$ cat src/rtl/axi_uart_lite_bridge_if.sv
// ---------------------------------------------------------------------------
// axi_uart_lite_bridge_if
// AXI4-Lite bus between the probe bridge (master) and the UART Lite core
// (slave).
//   aw*  : write address  (awaddr, awsize, awvalid / awready)
//   w*   : write data     (wdata, wstrb, wvalid / wready)
//   b*   : write response (bresp, bvalid / bready)
//   ar*  : read address   (araddr, arsize, arvalid / arready)
//   r*   : read data      (rdata, rresp, rvalid / rready)
// ---------------------------------------------------------------------------
interface axi_uart_lite_bridge_if;
  logic [31:0] awaddr;
  logic [2:0]  awsize;
  logic        awvalid;
  logic        awready;
  logic [31:0] wdata;
  logic [3:0]  wstrb;
  logic        wvalid;
  logic        wready;
  logic [1:0]  bresp;
  logic        bvalid;
  logic        bready;
  logic [31:0] araddr;
  logic [2:0]  arsize;
  logic        arvalid;
  logic        arready;
  logic [31:0] rdata;
  logic [1:0]  rresp;
  logic        rvalid;
  logic        rready;

  modport master (
    output awaddr, awsize, awvalid, wdata, wstrb, wvalid, bready,
           araddr, arsize, arvalid, rready,
    input  awready, wready, bresp, bvalid, arready, rdata, rresp, rvalid
  );

  modport slave (
    input  awaddr, awsize, awvalid, wdata, wstrb, wvalid, bready,
           araddr, arsize, arvalid, rready,
    output awready, wready, bresp, bvalid, arready, rdata, rresp, rvalid
  );
endinterface

$ cat src/rtl/axi_uart_lite_bridge.sv
// ---------------------------------------------------------------------------
// axi_uart_lite_bridge
// Connects the probe byte stream to an AXI4-Lite UART Lite core. A single
// serialised AXI master configures CTRL once after reset, then polls STATUS
// and moves one byte at a time: UART RX bytes go into a local FIFO feeding
// the probe, probe bytes are written to UART TX when it has room.
//
// Ports:
//   clk, m_aresetn              clock, async active-low reset
//   rx_valid/rx_data/rx_ready   probe -> UART byte stream
//   tx_valid/tx_data/tx_ready   UART -> probe byte stream (FIFO head)
//   m_axi                       AXI4-Lite master (axi_uart_lite_bridge_if)
//   bridge_err                  sticky: any BRESP/RRESP != OKAY since reset
//   err_count                   saturating error-response count (only with
//                               AXI_UART_BRIDGE_ERR_CNT_EN defined)
//
// Build option: `define AXI_UART_BRIDGE_ERR_CNT_EN adds err_count[7:0].
// ---------------------------------------------------------------------------
module axi_uart_lite_bridge #(
  parameter logic [31:0] BASE_ADDR = 32'h4060_0000,
  parameter logic [7:0]  CTRL_CFG  = 8'h13,
  parameter int unsigned RXQ_DEPTH = 4,
  parameter int unsigned POLL_GAP  = 8
) (
  input  logic                          clk,
  input  logic                          m_aresetn,
  input  logic                          rx_valid,
  input  logic [7:0]                    rx_data,
  output logic                          rx_ready,
  output logic                          tx_valid,
  output logic [7:0]                    tx_data,
  input  logic                          tx_ready,
  axi_uart_lite_bridge_if.master        m_axi,
  output logic                          bridge_err
`ifdef AXI_UART_BRIDGE_ERR_CNT_EN
  ,
  output logic [7:0]                    err_count
`endif
);

  localparam logic [31:0] ADDR_RX   = BASE_ADDR + 32'h0;
  localparam logic [31:0] ADDR_TX   = BASE_ADDR + 32'h4;
  localparam logic [31:0] ADDR_STAT = BASE_ADDR + 32'h8;
  localparam logic [31:0] ADDR_CTRL = BASE_ADDR + 32'hC;

  localparam int unsigned PW = (RXQ_DEPTH > 1) ? $clog2(RXQ_DEPTH) : 1;
  localparam int unsigned CW = PW + 1;
  localparam logic [CW-1:0] FULL_CNT = CW'(RXQ_DEPTH);
  localparam logic [15:0]   GAP_LAST = 16'(POLL_GAP - 1);

  typedef enum logic [3:0] {
    S_RESET, S_CFG_AW, S_CFG_B, S_POLL_AR, S_POLL_R, S_DECIDE,
    S_RD_AR, S_RD_R, S_WR_AW, S_WR_B, S_GAP
  } state_t;

  state_t        state_q, state_d;
  logic          aw_done_q, aw_done_d;
  logic          w_done_q, w_done_d;
  logic [7:0]    wbyte_q, wbyte_d;
  logic          stat_rx_q, stat_rx_d;
  logic          stat_txf_q, stat_txf_d;
  logic [15:0]   gap_q, gap_d;
  logic          rx_valid_q;
  logic          err_q;

  logic [7:0]    mem_q [RXQ_DEPTH];
  logic [PW-1:0] wr_ptr_q, rd_ptr_q;
  logic [CW-1:0] cnt_q;
  logic          fifo_full, fifo_empty, push, pop;

  logic          aw_valid, w_valid, b_ready, ar_valid, r_ready, rx_rdy;
  logic [31:0]   aw_addr, ar_addr, w_data;
  logic          err_set;
  logic          unused_rdata;

  assign fifo_full  = (cnt_q == FULL_CNT);
  assign fifo_empty = (cnt_q == '0);
  assign pop        = !fifo_empty && tx_ready;

  always_comb begin
    state_d    = state_q;
    aw_done_d  = aw_done_q;
    w_done_d   = w_done_q;
    wbyte_d    = wbyte_q;
    stat_rx_d  = stat_rx_q;
    stat_txf_d = stat_txf_q;
    gap_d      = gap_q;
    aw_valid   = 1'b0;
    w_valid    = 1'b0;
    b_ready    = 1'b0;
    ar_valid   = 1'b0;
    r_ready    = 1'b0;
    rx_rdy     = 1'b0;
    push       = 1'b0;
    aw_addr    = ADDR_TX;
    ar_addr    = ADDR_STAT;
    w_data     = {24'h0, wbyte_q};

    case (state_q)
      S_RESET: state_d = S_CFG_AW;

      // AW and W are issued together but each completes independently;
      // the done flags keep a finished channel from being re-presented.
      S_CFG_AW, S_WR_AW: begin
        aw_valid  = !aw_done_q;
        w_valid   = !w_done_q;
        if (state_q == S_CFG_AW) begin
          aw_addr = ADDR_CTRL;
          w_data  = {24'h0, CTRL_CFG};
        end
        aw_done_d = aw_done_q || m_axi.awready;
        w_done_d  = w_done_q || m_axi.wready;
        if (aw_done_d && w_done_d) begin
          aw_done_d = 1'b0;
          w_done_d  = 1'b0;
          state_d   = (state_q == S_CFG_AW) ? S_CFG_B : S_WR_B;
        end
      end

      S_CFG_B, S_WR_B: begin
        b_ready = 1'b1;
        if (m_axi.bvalid) begin
          // The probe byte is only consumed once the UART has accepted it.
          rx_rdy  = (state_q == S_WR_B);
          state_d = S_POLL_AR;
        end
      end

      S_POLL_AR: begin
        ar_valid = 1'b1;
        ar_addr  = ADDR_STAT;
        if (m_axi.arready) state_d = S_POLL_R;
      end

      S_POLL_R: begin
        r_ready = 1'b1;
        if (m_axi.rvalid) begin
          stat_rx_d  = m_axi.rdata[0];
          stat_txf_d = m_axi.rdata[3];
          state_d    = S_DECIDE;
        end
      end

      S_DECIDE: begin
        if (stat_rx_q && !fifo_full) begin
          state_d = S_RD_AR;
        end else if (rx_valid && !stat_txf_q) begin
          wbyte_d = rx_data;
          state_d = S_WR_AW;
        end else if (POLL_GAP == 0) begin
          state_d = S_POLL_AR;
        end else begin
          gap_d   = '0;
          state_d = S_GAP;
        end
      end

      S_RD_AR: begin
        ar_valid = 1'b1;
        ar_addr  = ADDR_RX;
        if (m_axi.arready) state_d = S_RD_R;
      end

      S_RD_R: begin
        r_ready = 1'b1;
        if (m_axi.rvalid) begin
          push    = 1'b1;
          state_d = S_POLL_AR;
        end
      end

      // A newly arriving probe byte cuts the idle gap short.
      S_GAP: begin
        if ((gap_q == GAP_LAST) || (rx_valid && !rx_valid_q)) begin
          state_d = S_POLL_AR;
        end else begin
          gap_d = gap_q + 16'd1;
        end
      end

      default: state_d = S_RESET;
    endcase
  end

  assign err_set = (b_ready && m_axi.bvalid && (m_axi.bresp != 2'b00)) ||
                   (r_ready && m_axi.rvalid && (m_axi.rresp != 2'b00));

  always_ff @(posedge clk or negedge m_aresetn) begin
    if (!m_aresetn) begin
      state_q    <= S_RESET;
      aw_done_q  <= 1'b0;
      w_done_q   <= 1'b0;
      wbyte_q    <= '0;
      stat_rx_q  <= 1'b0;
      stat_txf_q <= 1'b0;
      gap_q      <= '0;
      rx_valid_q <= 1'b0;
      err_q      <= 1'b0;
    end else begin
      state_q    <= state_d;
      aw_done_q  <= aw_done_d;
      w_done_q   <= w_done_d;
      wbyte_q    <= wbyte_d;
      stat_rx_q  <= stat_rx_d;
      stat_txf_q <= stat_txf_d;
      gap_q      <= gap_d;
      rx_valid_q <= rx_valid;
      if (err_set) err_q <= 1'b1;
    end
  end

  always_ff @(posedge clk or negedge m_aresetn) begin
    if (!m_aresetn) begin
      wr_ptr_q <= '0;
      rd_ptr_q <= '0;
      cnt_q    <= '0;
    end else begin
      if (push) wr_ptr_q <= wr_ptr_q + 1'b1;
      if (pop)  rd_ptr_q <= rd_ptr_q + 1'b1;
      case ({push, pop})
        2'b10:   cnt_q <= cnt_q + 1'b1;
        2'b01:   cnt_q <= cnt_q - 1'b1;
        default: cnt_q <= cnt_q;
      endcase
    end
  end

  always_ff @(posedge clk) begin
    if (push) mem_q[wr_ptr_q] <= m_axi.rdata[7:0];
  end

`ifdef AXI_UART_BRIDGE_ERR_CNT_EN
  logic [7:0] err_cnt_q;

  always_ff @(posedge clk or negedge m_aresetn) begin
    if (!m_aresetn) begin
      err_cnt_q <= '0;
    end else if (err_set && (err_cnt_q != 8'hFF)) begin
      err_cnt_q <= err_cnt_q + 8'd1;
    end
  end

  assign err_count = err_cnt_q;
`else
`endif

  assign unused_rdata  = ^m_axi.rdata[31:8];

  assign tx_valid      = !fifo_empty;
  assign tx_data       = mem_q[rd_ptr_q];
  assign rx_ready      = rx_rdy;
  assign bridge_err    = err_q;

  assign m_axi.awaddr  = aw_addr;
  assign m_axi.awsize  = 3'b010;
  assign m_axi.awvalid = aw_valid;
  assign m_axi.wdata   = w_data;
  assign m_axi.wstrb   = 4'b0001;
  assign m_axi.wvalid  = w_valid;
  assign m_axi.bready  = b_ready;
  assign m_axi.araddr  = ar_addr;
  assign m_axi.arsize  = 3'b010;
  assign m_axi.arvalid = ar_valid;
  assign m_axi.rready  = r_ready;

endmodule

$ cat src/flat_wrapper.sv
// flat-port wrapper written by rule: the top's interface ports become plain ports
module axi_uart_lite_bridge_flat 
#(
  parameter logic [31:0] BASE_ADDR = 32'h4060_0000,
  parameter logic [7:0]  CTRL_CFG  = 8'h13,
  parameter int unsigned RXQ_DEPTH = 4,
  parameter int unsigned POLL_GAP  = 8
)
  (clk, m_aresetn, rx_valid, rx_data, rx_ready, tx_valid, tx_data, tx_ready, bridge_err, m_axi_awaddr, m_axi_awsize, m_axi_awvalid, m_axi_wdata, m_axi_wstrb, m_axi_wvalid, m_axi_bready, m_axi_araddr, m_axi_arsize, m_axi_arvalid, m_axi_rready, m_axi_awready, m_axi_wready, m_axi_bresp, m_axi_bvalid, m_axi_arready, m_axi_rdata, m_axi_rresp, m_axi_rvalid);
  axi_uart_lite_bridge_if m_axi_i ();
  input  logic clk;
  input  logic m_aresetn;
  input  logic rx_valid;
  input  logic [7:0] rx_data;
  output logic rx_ready;
  output logic tx_valid;
  output logic [7:0] tx_data;
  input  logic tx_ready;
  output logic bridge_err;
  output wire logic [$bits(m_axi_i.awaddr)-1:0] m_axi_awaddr;
  output wire logic [$bits(m_axi_i.awsize)-1:0] m_axi_awsize;
  output wire logic [$bits(m_axi_i.awvalid)-1:0] m_axi_awvalid;
  output wire logic [$bits(m_axi_i.wdata)-1:0] m_axi_wdata;
  output wire logic [$bits(m_axi_i.wstrb)-1:0] m_axi_wstrb;
  output wire logic [$bits(m_axi_i.wvalid)-1:0] m_axi_wvalid;
  output wire logic [$bits(m_axi_i.bready)-1:0] m_axi_bready;
  output wire logic [$bits(m_axi_i.araddr)-1:0] m_axi_araddr;
  output wire logic [$bits(m_axi_i.arsize)-1:0] m_axi_arsize;
  output wire logic [$bits(m_axi_i.arvalid)-1:0] m_axi_arvalid;
  output wire logic [$bits(m_axi_i.rready)-1:0] m_axi_rready;
  input wire logic [$bits(m_axi_i.awready)-1:0] m_axi_awready;
  input wire logic [$bits(m_axi_i.wready)-1:0] m_axi_wready;
  input wire logic [$bits(m_axi_i.bresp)-1:0] m_axi_bresp;
  input wire logic [$bits(m_axi_i.bvalid)-1:0] m_axi_bvalid;
  input wire logic [$bits(m_axi_i.arready)-1:0] m_axi_arready;
  input wire logic [$bits(m_axi_i.rdata)-1:0] m_axi_rdata;
  input wire logic [$bits(m_axi_i.rresp)-1:0] m_axi_rresp;
  input wire logic [$bits(m_axi_i.rvalid)-1:0] m_axi_rvalid;
  assign m_axi_awaddr = m_axi_i.awaddr;
  assign m_axi_awsize = m_axi_i.awsize;
  assign m_axi_awvalid = m_axi_i.awvalid;
  assign m_axi_wdata = m_axi_i.wdata;
  assign m_axi_wstrb = m_axi_i.wstrb;
  assign m_axi_wvalid = m_axi_i.wvalid;
  assign m_axi_bready = m_axi_i.bready;
  assign m_axi_araddr = m_axi_i.araddr;
  assign m_axi_arsize = m_axi_i.arsize;
  assign m_axi_arvalid = m_axi_i.arvalid;
  assign m_axi_rready = m_axi_i.rready;
  assign m_axi_i.awready = m_axi_awready;
  assign m_axi_i.wready = m_axi_wready;
  assign m_axi_i.bresp = m_axi_bresp;
  assign m_axi_i.bvalid = m_axi_bvalid;
  assign m_axi_i.arready = m_axi_arready;
  assign m_axi_i.rdata = m_axi_rdata;
  assign m_axi_i.rresp = m_axi_rresp;
  assign m_axi_i.rvalid = m_axi_rvalid;
  axi_uart_lite_bridge #(.BASE_ADDR(BASE_ADDR), .CTRL_CFG(CTRL_CFG), .RXQ_DEPTH(RXQ_DEPTH), .POLL_GAP(POLL_GAP)) u_core (.clk(clk), .m_aresetn(m_aresetn), .rx_valid(rx_valid), .rx_data(rx_data), .rx_ready(rx_ready), .tx_valid(tx_valid), .tx_data(tx_data), .tx_ready(tx_ready), .m_axi(m_axi_i), .bridge_err(bridge_err));
endmodule
$ cat config.mk
export PLATFORM = asap7
export DESIGN_NAME = axi_uart_lite_bridge_flat
export DESIGN_NICKNAME = d
export VERILOG_FILES = /design/src/rtl/axi_uart_lite_bridge_if.sv /design/src/rtl/axi_uart_lite_bridge.sv /design/src/flat_wrapper.sv
export SDC_FILE = /design/constraint.sdc
export NUM_CORES = 1
export LEC_CHECK = 0
export BUFFER_PORTS_ARGS = -buffer_cell BUFx2_ASAP7_75t_R
export CELL_PAD_IN_SITES_DETAIL_PLACEMENT = 1
export CELL_PAD_IN_SITES_GLOBAL_PLACEMENT = 2
export CORE_MARGIN = 1.5
export CORE_UTILIZATION = 34
export CORNER = TC
export DETAILED_ROUTE_END_ITERATION = 10
export PLACE_DENSITY = 0.95
export SLEW_MARGIN = 20
export SYNTH_ARGS = -nofsm -noshare
export SYNTH_HDL_FRONTEND = slang
export SYNTH_SLANG_ARGS = --single-unit
$ cat constraint.sdc
# times in ps, capacitances in fF
create_clock -name clk -period 500 [get_ports clk]
set_input_delay 100 -clock clk [delete_from_list [all_inputs] [get_ports clk]]
set_output_delay 100 -clock clk [all_outputs]
set_load 2 [all_outputs]
==> Yosys cells after proc, flatten, opt, wreduce, memory -nomap -nowiden <==
Memories as Yosys holds them, arrays and structs flattened.
Cells that the tools add are included.
{ "word_totals": {"register_bits": 41, "latch_bits": 0, "ram_bits": 32, "romBits": 0, "in_bits": 53, "out_inout_bits": 122, "wordCells": 110, "n_memories": 1} }
{ "mem_list": {"columns": ["memory", "depth", "width", "rd", "rd_ports_with_merged_regs", "wr", "line", "rtl"], "rows": [
  ["u_core.mem_q", 4, 8, 1, 0, 1, "axi_uart_lite_bridge.sv:66", "logic [7:0] mem_q [RXQ_DEPTH];"]
]} }
{ "op_classes": {"add_sub_neg": 5, "multipliers": 0, "n_div": 0, "magnitude_cmp": 0, "n_eq_ne": 24, "shift": 0, "muxes": 34, "bitwise_logic": 1, "n_reduce_logical": 33} }
{ "op_table": {"columns": ["operator", "count"], "rows": [
  ["two-way mux 32 bit", 2],
  ["two-way mux 16 bit", 3],
  ["two-way mux 4 bit", 11],
  ["case mux 4 bit (9 select lines)", 1],
  ["case mux 16 bit (2 select lines)", 1],
  ["adder 16 x 1 -> 16 bit (second input constant)", 1],
  ["== test 16 x 3 -> 1 bit (second input constant)", 1],
  ["== test 4 x 3 -> 1 bit (second input constant)", 4],
  ["!= test 2 bit (second input constant)", 8],
  ["two-way mux 1 bit", 13],
  ["== test 4 bit (second input constant)", 3],
  ["logical AND 1 bit", 9],
  ["== test 4 x 2 -> 1 bit (second input constant)", 2],
  ["two-way mux 8 bit", 1],
  ["nonzero test 2 bit", 4],
  ["OR reduction 2 bit", 4],
  ["AND reduction 7 bit", 1],
  ["logical NOT 1 bit", 6],
  ["case mux 3 bit (2 select lines)", 1],
  ["adder 2 x 1 -> 2 bit (second input constant)", 2],
  ["== test 4 x 1 -> 1 bit (second input constant)", 1],
  ["logical NOT 4 bit", 1],
  ["logical OR 1 bit", 4],
  ["!= test 2 x 1 -> 1 bit (second input constant)", 2],
  ["other kinds (11)", 11]
]} }

==> Longest topological paths before layout <==
Gate-level depths: netlist (run 1).
{ "logic_depth": {"ltp_word": 6, "ltp_mapped": 8, "mapped_depth_nobuf": 5} }

==> Worst setup path after synthesis (run 1) <==
Ideal clock, no wire load.
{ "synth_timing": {"path_type": "register -> output", "from": "register u_core.state_q[0]", "to": "output port m_axi_wdata[0]", "arrival_time_ps": 235.3, "required_time_ps": 400.0, "path_slack_ps": 164.7, "path_stages_with_launch": 7, "path_buffers": 1, "path_cell_list": "DFFASRHQNx1 > INVx1 > AND2x2 > AND3x1 > BUFx2 > INVx1 > NAND2x1"} }
{ "synth_between": {"elab_chain_len": 3, "elab_cells_between_ends": 5, "classes_between": "2 x eq/ne; 2 x mux; 1 x reduce/logical"} }
{ "synth_lines": {"columns": ["element", "line", "rtl"], "rows": [
  ["start, declared", "axi_uart_lite_bridge.sv:56", "state_t state_q, state_d;"],
  ["start signal, assigned", "axi_uart_lite_bridge.sv:200", "state_q <= state_d;"],
  ["== test 4 x 1 -> 1 bit or == test 4 bit (tied branches)", "axi_uart_lite_bridge.sv:99, axi_uart_lite_bridge.sv:107", null],
  ["two-way mux 8 bit or OR reduction 2 bit (tied branches)", "axi_uart_lite_bridge.sv:107, axi_uart_lite_bridge.sv:99", null],
  ["two-way mux 32 bit (*)", "axi_uart_lite_bridge.sv:99", "case (state_q)"],
  ["end, declared", "flat_wrapper.sv:23", "output wire logic [$bits(m_axi_i.wdata)-1:0] m_axi_wdata;"]
]} }
Every way passes the cells marked *; elsewhere a longest branch is shown, timed or not.

==> Final worst setup path (run 1) <==
{ "layout_timing": {"from": "register u_core.state_q[1]", "to": "output port m_axi_wdata[4]"} }
Same word-level chain as after synthesis.

==> flow_metrics.env, run 1 <==
export IMPL_drt_iter0_markers=125
export IMPL_place_gp_congestion=0.540
export IMPL_slew_violations=0
export IMPL_fill_cells=1199
export IMPL_layout_commonest_cell="TIELOx1"
export IMPL_min_to="u_core.rx_valid_q$_DFF_PN0_"
export IMPL_grt_pass1_wl_um=2230
export IMPL_start_util=0.349
export IMPL_regToRegSetupSlack_ps=99
export IMPL_fin_skew_ps=4.60
export IMPL_grt_remaining_overflow=0
export IMPL_clockBufferDepth=2
export IMPL_drc_errors=0
export IMPL_finalCritPeriodShare=0.897
export IMPL_post_route_util=0.383
export IMPL_worst_pin_slew_ps=189
export IMPL_cp_required_ps=400
export IMPL_mappedNetlistArea_sq_um=65.2
export IMPL_setup_viol=0
export IMPL_dr_total_vias=4421
export IMPL_die_area_sq_um=284
export IMPL_period_minus_slack_ps=448
export IMPL_grt_max_degree=42
export IMPL_area_growth_pct=9.68
export IMPL_synthFlopType="DFFASRHQNx1"
export IMPL_cts_setup_buffers=0
export IMPL_power_internal_mw=0.566
export IMPL_routed_wl_um=1410
export IMPL_min_path_cells=1
export IMPL_cts_sinks=73
export IMPL_cts_root_buffer="BUFx4"
export IMPL_num_rows=50
export IMPL_pwr_share_seq=0.372
export IMPL_rsz0062_at_grt="false"
export IMPL_final_cell_mix="TIELOx1, AO21x1, NOR2x1, BUFx2, TIEHIx1"
export IMPL_grt_pass1_vias=4523
export IMPL_die_height_um=16.8
export IMPL_power_frac_clock=0.144
export IMPL_cp_start_kind="register"
export IMPL_yosys_warnings=1
export IMPL_drt_wirelength_per_cell_um=1.97
export IMPL_drive_gt1_frac=0.199
export IMPL_port_buffers=54
export IMPL_switching_share=0.396
export IMPL_critPathKind="register to output pin"
export IMPL_ys_seq_elements=73
export IMPL_r2r_end="u_core.gap_q[2]$_DFFE_PN0P_"
export IMPL_leakage_nw=47.3
export IMPL_synth_cells=537
export IMPL_netlist_cell_type_count=30
export IMPL_hp_class="input pin to register"
export IMPL_drv_cap=0
export IMPL_seq_area_frac_synth=0.382
export IMPL_htree_levels=3
export IMPL_clk_latency_ps=66
export IMPL_cp_max_fo=13
export IMPL_power_density_nw_per_um2=13100
export IMPL_hpwlAfterDp_um=1080
export IMPL_coreArea_sq_um=187
export IMPL_die_x_um=16.8
export IMPL_whs_ps=36.3
export IMPL_status="completed"
export IMPL_grt_total_usage=0.0601
export IMPL_cp_end_kind="output pin"
export IMPL_clkSlewWorstSetupHoldPaths_ps=27
export IMPL_worstReg2RegStart="u_core.state_q[1]$_DFFE_PN0P_"
export IMPL_synth_simple_area_share=0.231
export IMPL_fin_total_pwr_mw=0.937
export IMPL_slew_headroom=0.409
export IMPL_layout_nets=666
export IMPL_hp_start="rx_valid"
export IMPL_async_flop_share=0.562
export IMPL_fin_setup_tns_ps=0
export IMPL_cts_tree="done"
export IMPL_p_comb_frac=0.485
export IMPL_hold_buffers=0
export IMPL_max_freq_ghz=2.23
export IMPL_synth_xor_area_frac=0.0197
export IMPL_dr_pass1_iters=4
export IMPL_ant_nets=0
export IMPL_ff2ff_path_depth=5
export IMPL_vias_per_cell=6.16
export IMPL_synth_compound_gate_area_share=0.197
export IMPL_diodes=0
export IMPL_switchingPower_mw=0.371
export IMPL_synth_comb_area_leader="simple AND/OR/NAND/NOR gates"
export IMPL_ir_drop_mv=2.61
export IMPL_cts_inserted_buffers=9
export IMPL_avgSynthCellArea_sq_um=0.121
export IMPL_synth_fa_ha_area_frac=0
export IMPL_ctsResizeCount=0
export IMPL_ios=175
export IMPL_crit_arrival_ps=348
export IMPL_hold_viol=0
-- registers in the layout (all words and copies together), names as in the netlist --
signal / cells
u_core.aw_done_q: 1
u_core.mem_q: 32
u_core.stat_txf_q: 1
u_core.bridge_err: 1
u_core.w_done_q: 1
u_core.gap_q: 16
u_core.rd_ptr_q: 2
u_core.rx_valid_q: 1
u_core.cnt_q: 3
u_core.wr_ptr_q: 2
u_core.wbyte_q: 8
u_core.state_q: 4
u_core.stat_rx_q: 1
-- cells by family after synthesis --
| logic type | count (synthesis) |
|---|---|
| flops | 73 |
| compound gates | 126 |
| buf+inv | 165 |
| other cells | 2 |
| simple gates | 163 |
| xor+xnor | 8 |
-- per-stage QoR --
stage / instance area, sq um / worst slack (ps) / instances
after CTS: 71.5 / 45.3 / 718
final: 71.5 / 51.6 / 718
after floorplan: 71.1 / 165 / 672
after global placement: 68.9 / 110 / 702
after global routing: 71.5 / 30.2 / 718
after detailed placement: 68.9 / 101 / 702
-- critical path, cell delays in order, from the launching register on --
cell,delay (ps)
DFFASRHQNx1,101
AND2x2,41
AND3x1,59
INVx1,36
NAND2x1,18
BUFx2,24
-- cell usage after synthesis (4+ instances only) --
| library cell | number | area [sq um] |
|---|---|---|
| AND2x2 | 9 | 0.787 |
| AND3x1 | 15 | 1.31 |
| AND4x1 | 5 | 0.510 |
| AO21x1 | 67 | 5.86 |
| AOI21x1 | 9 | 1.05 |
| AOI22x1 | 4 | 0.583 |
| BUFx2 | 121 | 8.82 |
| BUFx3 | 7 | 0.612 |
| DFFASRHQNx1 | 41 | 15.5 |
| DFFHQNx1 | 32 | 9.33 |
| INVx1 | 37 | 1.62 |
| NAND2x1 | 30 | 2.62 |
| NOR2x1 | 59 | 5.16 |
| OA211x2 | 15 | 1.75 |
| OA21x2 | 12 | 1.22 |
| OAI21x1 | 15 | 1.75 |
| OR2x2 | 5 | 0.437 |
| OR3x1 | 17 | 1.49 |
| OR4x1 | 9 | 0.919 |
| OR5x1 | 8 | 0.933 |
| XNOR2x2 | 6 | 0.962 |
-- how the worst max path moves through the flow --
| stage | from | to | slack (ps) |
|---|---|---|---|
| 6_report | u_core.state_q[1]$_DFFE_PN0P_ | m_axi_wdata[4] | 52 |
| 5_1_grt | u_core.state_q[1]$_DFFE_PN0P_ | m_axi_wdata[4] | 30 |
| 4_1_cts | u_core.state_q[1]$_DFFE_PN0P_ | m_axi_wdata[4] | 45 |
| 3_5_place_dp | u_core.state_q[1]$_DFFE_PN0P_ | u_core.gap_q[2]$_DFFE_PN0P_ | 101 |
| 3_3_place_gp | u_core.state_q[1]$_DFFE_PN0P_ | u_core.gap_q[2]$_DFFE_PN0P_ | 110 |
| 2_1_floorplan | u_core.state_q[0]$_DFFE_PN0P_ | m_axi_wdata[0] | 165 |
-- final cells by class --
type,count,area (sq um),area share
clock buffers,10,1.36,0.0190
clock inverters,6,1.28,0.0179
inverters,37,1.62,0.0226
multi-input cells,297,29.2,0.408
flip-flops and latches,73,24.9,0.348
well taps,100,2.92,0.0408
tie cells,137,5.99,0.0838
repair buffers,58,4.29,0.0600
-- power groups by stage --
stage | registers, mW | clock network (mW) | logic (mW)
5_1_grt | 0.354 | 0.143 | 0.481
2_1_floorplan | 0.342 | 0 | 0.400
6_report | 0.348 | 0.135 | 0.454
4_1_cts | 0.349 | 0.137 | 0.457
3_3_place_gp | 0.352 | 0 | 0.447
3_5_place_dp | 0.356 | 0 | 0.455
-- routing by layer --
metal / vias up / GRT usage / wire length, um
M1: 1706 / - / -
M7: - / 0 / 0
M3: 242 / 0.133 / 742
M6: 0 / 0 / 0
M4: 109 / 0.0232 / 91
M2: 2364 / 0.112 / 489
M5: 0 / 0.0225 / 89
No activity file was read; power rests on OpenSTA's default activity.
==> run 2, diff against run 1 <==
--- a/config.mk
+++ b/config.mk
@@ -12,7 +12,7 @@
 export CORE_UTILIZATION = 34
 export CORNER = TC
 export DETAILED_ROUTE_END_ITERATION = 10
-export PLACE_DENSITY = 0.95
+export PLACE_DENSITY = 0.87
 export SLEW_MARGIN = 20
 export SYNTH_ARGS = -nofsm -noshare
 export SYNTH_HDL_FRONTEND = slang
==> flow_metrics.env, run 2 (synthesis results as in run 1) <==
export IMPL_status="completed"
export IMPL_finalCritPeriodShare=0.919
export IMPL_cp_required_ps=400
export IMPL_cpLargestDelayFamily="buffers and inverters"
export IMPL_start_util=0.349
export IMPL_largest_reg_flops=32
export IMPL_cp_start_kind="register"
export IMPL_place_gp_congestion=0.530
export IMPL_cts_inserted_buffers=9
export IMPL_top_register="u_core.mem_q"
export IMPL_clockBufferDepth=2
export IMPL_hold_buffers=0
export IMPL_layout_nets=666
export IMPL_hp_class="input pin to register"
export IMPL_die_height_um=16.8
export IMPL_drt_iter0_markers=116
export IMPL_grt_total_usage=0.0609
export IMPL_ios=175
export IMPL_die_area_sq_um=284
export IMPL_slew_headroom=0.391
export IMPL_dr_pass1_iters=4
export IMPL_area_growth_pct=9.13
export IMPL_drive_gt1_frac=0.199
export IMPL_hold_viol=0
export IMPL_cts_tree="done"
export IMPL_fill_cells=1213
export IMPL_cp_common_cell="INVx1"
export IMPL_cp_max_fo=15
export IMPL_multi_input_area_sq_um=29.2
export IMPL_htree_levels=3
export IMPL_fin_total_pwr_mw=0.940
export IMPL_startpoint="u_core.state_q[0]$_DFFE_PN0P_"
export IMPL_grt_pass1_wl_um=2250
export IMPL_hpwlAfterDp_um=1080
export IMPL_cts_setup_buffers=0
export IMPL_path_depth=7
export IMPL_routed_wl_um=1440
export IMPL_clk_latency_ps=66
export IMPL_die_x_um=16.8
export IMPL_coreArea_sq_um=187
export IMPL_num_rows=50
export IMPL_drc_errors=0
export IMPL_cp_end_kind="output pin"
export IMPL_r2r_end="u_core.mem_q[3][7]$_DFFE_PP_"
export IMPL_cts_root_buffer="BUFx4"
export IMPL_ctsResizeCount=0
export IMPL_dr_total_vias=4508
export IMPL_clkSlewWorstSetupHoldPaths_ps=26
export IMPL_drv_cap=0
export IMPL_ir_drop_mv=2.64
export IMPL_worstReg2RegStart="u_core.state_q[2]$_DFFE_PN0P_"
export IMPL_place_inst=702
export IMPL_power_density_nw_per_um2=13200
export IMPL_largest_registers="u_core.mem_q (32), u_core.gap_q (16), u_core.wbyte_q (8)"
export IMPL_diodes=0
export IMPL_ant_nets=0
export IMPL_worst_pin_slew_ps=195
export IMPL_port_buffers=54
export IMPL_grt_remaining_overflow=0
export IMPL_cts_sinks=73
export IMPL_layout_commonest_cell="TIELOx1"
export IMPL_path_cells="BUFx3 -> INVx1 -> AND2x2 -> AND3x1 -> INVx1 -> NAND2x1 -> BUFx2"
export IMPL_critical_path_slowest_cell="DFFASRHQNx1"
export IMPL_rsz0062_at_grt="false"
export IMPL_drt_wirelength_per_cell_um=2.00
export IMPL_leakage_nw=47.4
export IMPL_regToRegSetupSlack_ps=135
export IMPL_final_cell_mix="TIELOx1, AO21x1, NOR2x1, BUFx2, TIEHIx1"
export IMPL_vias_per_cell=6.28
export IMPL_setup_worst_path_end="m_axi_wdata[0]"
export IMPL_fin_cells=718
export IMPL_grt_pass1_vias=4492
export IMPL_worst_path_buf_inv=4
export IMPL_period_minus_slack_ps=459
export IMPL_fin_skew_ps=4.11
export IMPL_ff2ff_path_depth=6
export IMPL_crit_arrival_ps=359
export IMPL_grt_max_degree=42
export IMPL_max_stage_delay_ps=59
export IMPL_regArea_sq_um=24.9
export IMPL_max_freq_ghz=2.18
export IMPL_critPathKind="register to output pin"
export IMPL_fin_setup_tns_ps=0
export IMPL_slew_violations=0
export IMPL_setup_viol=0
run 2: final cells by class:
type	count	area share
Sequential cell	73	0.350
Timing Repair Buffer	58	0.0603
Tie cell	137	0.0842
Inverter	37	0.0228
Clock inverter	5	0.0100
Clock buffer	11	0.0219
Multi-Input combinational cell	297	0.410
Tap cell	100	0.0410
run 2: how the worst min path moves through the flow:
stage / start / to / slack [ps] / depth (start not counted)
floorplan: u_core.gap_q[13]$_DFFE_PN0P_ / u_core.gap_q[13]$_DFFE_PN0P_ / 60 / 1
global placement: u_core.gap_q[13]$_DFFE_PN0P_ / u_core.gap_q[13]$_DFFE_PN0P_ / 63 / 1
detailed placement: u_core.gap_q[13]$_DFFE_PN0P_ / u_core.gap_q[13]$_DFFE_PN0P_ / 63 / 1
CTS: rx_valid / u_core.rx_valid_q$_DFF_PN0_ / 36 / 1
global route: rx_valid / u_core.rx_valid_q$_DFF_PN0_ / 34 / 1
finish: rx_valid / u_core.rx_valid_q$_DFF_PN0_ / 38 / 1
run 2: power breakdown:
group / leakage, nW / total [mW] / switching [mW] / internal [mW]
Clock: 2.73 / 0.139 / 0.0720 / 0.0668
Sequential: 14.3 / 0.351 / 0.0723 / 0.279
Combinational: 30.3 / 0.450 / 0.224 / 0.227
Total: 47.4 / 0.940 / 0.368 / 0.572
run 2: routing by layer:
metal / vias up / wire, um / GRT usage
M5: 0 / 92 / 0.0239
M2: 2416 / 511 / 0.118
M4: 113 / 99 / 0.0225
M7: - / 0 / 0
M1: 1706 / - / -
M3: 273 / 732 / 0.131
M6: 0 / 0 / 0
run 2: worst reg2reg max path: stages, from the launching register on:
cell and delay [ps]:
DFFASRHQNx1 59, BUFx3 32, INVx1 50, AND4x1 67, AND3x1 96, NOR2x1 33
AO21x1 27
run 2: through the flow:
step | hold WS (ps) | utilization | cell area (sq um) | setup WS [ps]
after floorplan | 59.8 | - | 71.1 | 165
after global placement | 63.4 | 0.369 | 68.9 | 113
after detailed placement | 63.2 | 0.369 | 68.9 | 112
after CTS | 36.3 | 0.381 | 71.1 | 35.9
after global routing | 33.8 | 0.381 | 71.1 | 20.9
final | 38.1 | 0.381 | 71.1 | 40.6
==> run 3, diff against run 2 <==
--- a/config.mk
+++ b/config.mk
@@ -13,6 +13,7 @@
 export CORNER = TC
 export DETAILED_ROUTE_END_ITERATION = 10
 export PLACE_DENSITY = 0.87
+export REMOVE_ABC_BUFFERS = 1
 export SLEW_MARGIN = 20
 export SYNTH_ARGS = -nofsm -noshare
 export SYNTH_HDL_FRONTEND = slang
==> constraint.sdc (replaced) <==
# times in ps, capacitances in fF
create_clock -name clk -period 550 [get_ports clk]
set_input_delay 110 -clock clk [delete_from_list [all_inputs] [get_ports clk]]
set_output_delay 110 -clock clk [all_outputs]
set_load 2 [all_outputs]
==> flow_metrics.env, run 3 (synthesis results as in run 1) <==
export IMPL_status="completed"
export IMPL_multi_input_area_sq_um=29.2
export IMPL_cp_end_kind="output pin"
export IMPL_layout_commonest_cell="TIELOx1"
export IMPL_cp_start_kind="register"
export IMPL_crit_arrival_ps=335
export IMPL_max_freq_ghz=2.25
export IMPL_final_cell_mix="TIELOx1, AO21x1, NOR2x1, BUFx2, TIEHIx1"
export IMPL_die_height_um=16.8
export IMPL_whs_ps=46.4
export IMPL_die_area_sq_um=284
export IMPL_top_register="u_core.mem_q"
export IMPL_grt_remaining_overflow=0
export IMPL_regArea_sq_um=24.9
export IMPL_vias_per_cell=6.19
export IMPL_num_rows=50
export IMPL_ios=175
export IMPL_grt_pass1_vias=4443
export IMPL_clockBufferDepth=2
export IMPL_worstReg2RegStart="u_core.state_q[3]$_DFFE_PN0P_"
export IMPL_min_to="u_core.rx_valid_q$_DFF_PN0_"
export IMPL_hpwlAfterDp_um=1090
export IMPL_htree_levels=3
export IMPL_coreArea_sq_um=187
export IMPL_drc_errors=0
export IMPL_critPathKind="register to output pin"
export IMPL_die_x_um=16.8
export IMPL_drt_iter0_markers=103
export IMPL_fin_setup_tns_ps=0
export IMPL_r2r_end="u_core.gap_q[2]$_DFFE_PN0P_"
export IMPL_start_util=0.349
export IMPL_hold_viol=0
export IMPL_min_path_cells=1
export IMPL_ir_drop_mv=2.34
export IMPL_leakage_nw=46.1
export IMPL_regToRegSetupSlack_ps=147
export IMPL_clk_latency_ps=65
export IMPL_cts_sinks=73
export IMPL_m3_length_um=695
export IMPL_diodes=0
export IMPL_dr_total_vias=4435
export IMPL_hp_start="rx_valid"
export IMPL_largest_registers="u_core.mem_q (32), u_core.gap_q (16), u_core.wbyte_q (8)"
export IMPL_ant_nets=0
export IMPL_finalCritPeriodShare=0.809
export IMPL_hold_buffers=0
export IMPL_drt_wirelength_per_cell_um=1.97
export IMPL_port_buffers=54
export IMPL_cts_tree="done"
export IMPL_dr_pass1_iters=4
export IMPL_place_gp_congestion=0.541
export IMPL_area_growth_pct=7.74
export IMPL_cp_max_fo=13
export IMPL_slew_violations=0
export IMPL_wl_m4_um=103
export IMPL_layout_nets=664
export IMPL_fill_cells=1206
export IMPL_cp_required_ps=440
export IMPL_grt_total_usage=0.0602
export IMPL_grt_pass1_wl_um=2220
export IMPL_slew_headroom=0.418
export IMPL_clkSlewWorstSetupHoldPaths_ps=26
export IMPL_fin_skew_ps=4.27
export IMPL_drt_m2_wl_um=534
export IMPL_cts_root_buffer="BUFx4"
export IMPL_power_density_nw_per_um2=11800
export IMPL_ff2ff_path_depth=5
export IMPL_cts_setup_buffers=0
export IMPL_drive_gt1_frac=0.196
export IMPL_ctsResizeCount=0
export IMPL_setup_viol=0
export IMPL_hp_class="input pin to register"
export IMPL_period_minus_slack_ps=445
export IMPL_worst_pin_slew_ps=186
export IMPL_rsz0062_at_grt="false"
export IMPL_post_route_util=0.376
export IMPL_largest_reg_flops=32
export IMPL_grt_max_degree=42
export IMPL_drv_cap=0
export IMPL_cts_inserted_buffers=9
export IMPL_routed_wl_um=1410
[run 3: worst max path at each step]
stage | from | endpoint | slack, ps | cells past startpoint
5_1_grt | u_core.state_q[1]$_DFFE_PN0P_ | m_axi_wdata[0] | 90 | 5
3_5_place_dp | u_core.state_q[3]$_DFFE_PN0P_ | u_core.gap_q[2]$_DFFE_PN0P_ | 147 | 5
6_report | u_core.state_q[1]$_DFFE_PN0P_ | m_axi_wdata[1] | 105 | 5
4_1_cts | u_core.state_q[1]$_DFFE_PN0P_ | m_axi_wdata[1] | 103 | 5
2_1_floorplan | u_core.state_q[0]$_DFFE_PN0P_ | m_axi_wdata[0] | 158 | 5
3_3_place_gp | u_core.state_q[3]$_DFFE_PN0P_ | u_core.gap_q[2]$_DFFE_PN0P_ | 151 | 5
[run 3: layout make-up]
| type | count | share of cell area |
|---|---|---|
| clock buffer | 11 | 0.0164 |
| clock inverter | 5 | 0.00561 |
| inverter | 37 | 0.0230 |
| multi-input combinational | 297 | 0.415 |
| sequential | 73 | 0.354 |
| tap | 100 | 0.0415 |
| tie | 137 | 0.0853 |
| timing repair buffer | 56 | 0.0585 |
[run 3: metrics by stage]
| stage | setup WS (ps) | total power [mW] | area, sq um | cells |
|---|---|---|---|---|
| after floorplan | 158 | 0.645 | 61.7 | 544 |
| after global placement | 151 | 0.727 | 68.7 | 700 |
| after detailed placement | 147 | 0.736 | 68.7 | 700 |
| after CTS | 103 | 0.833 | 70.2 | 716 |
| after global routing | 89.8 | 0.864 | 70.2 | 716 |
| final | 105 | 0.826 | 70.2 | 716 |
[run 3: worst max-delay path: stages, from the launching register on]
cell	delay, ps
DFFASRHQNx1	102
AND2x2	41
AND3x1	52
INVx1	33
NAND2x1	17
BUFx2	24
[run 3: power by group]
| group | internal (mW) | switching (mW) | leakage (nW) |
|---|---|---|---|
| Sequential | 0.253 | 0.0700 | 14.3 |
| Clock | 0.0401 | 0.0585 | 1.78 |
| Combinational | 0.205 | 0.199 | 30.0 |
[run 3: layer usage]
| metal | GRT usage | vias up |
|---|---|---|
| M4 | 0.0279 | 100 |
| M7 | 0 | - |
| M6 | 0 | 0 |
| M2 | 0.123 | 2390 |
| M3 | 0.123 | 241 |
| M5 | 0.0195 | 2 |
| M1 | - | 1702 |
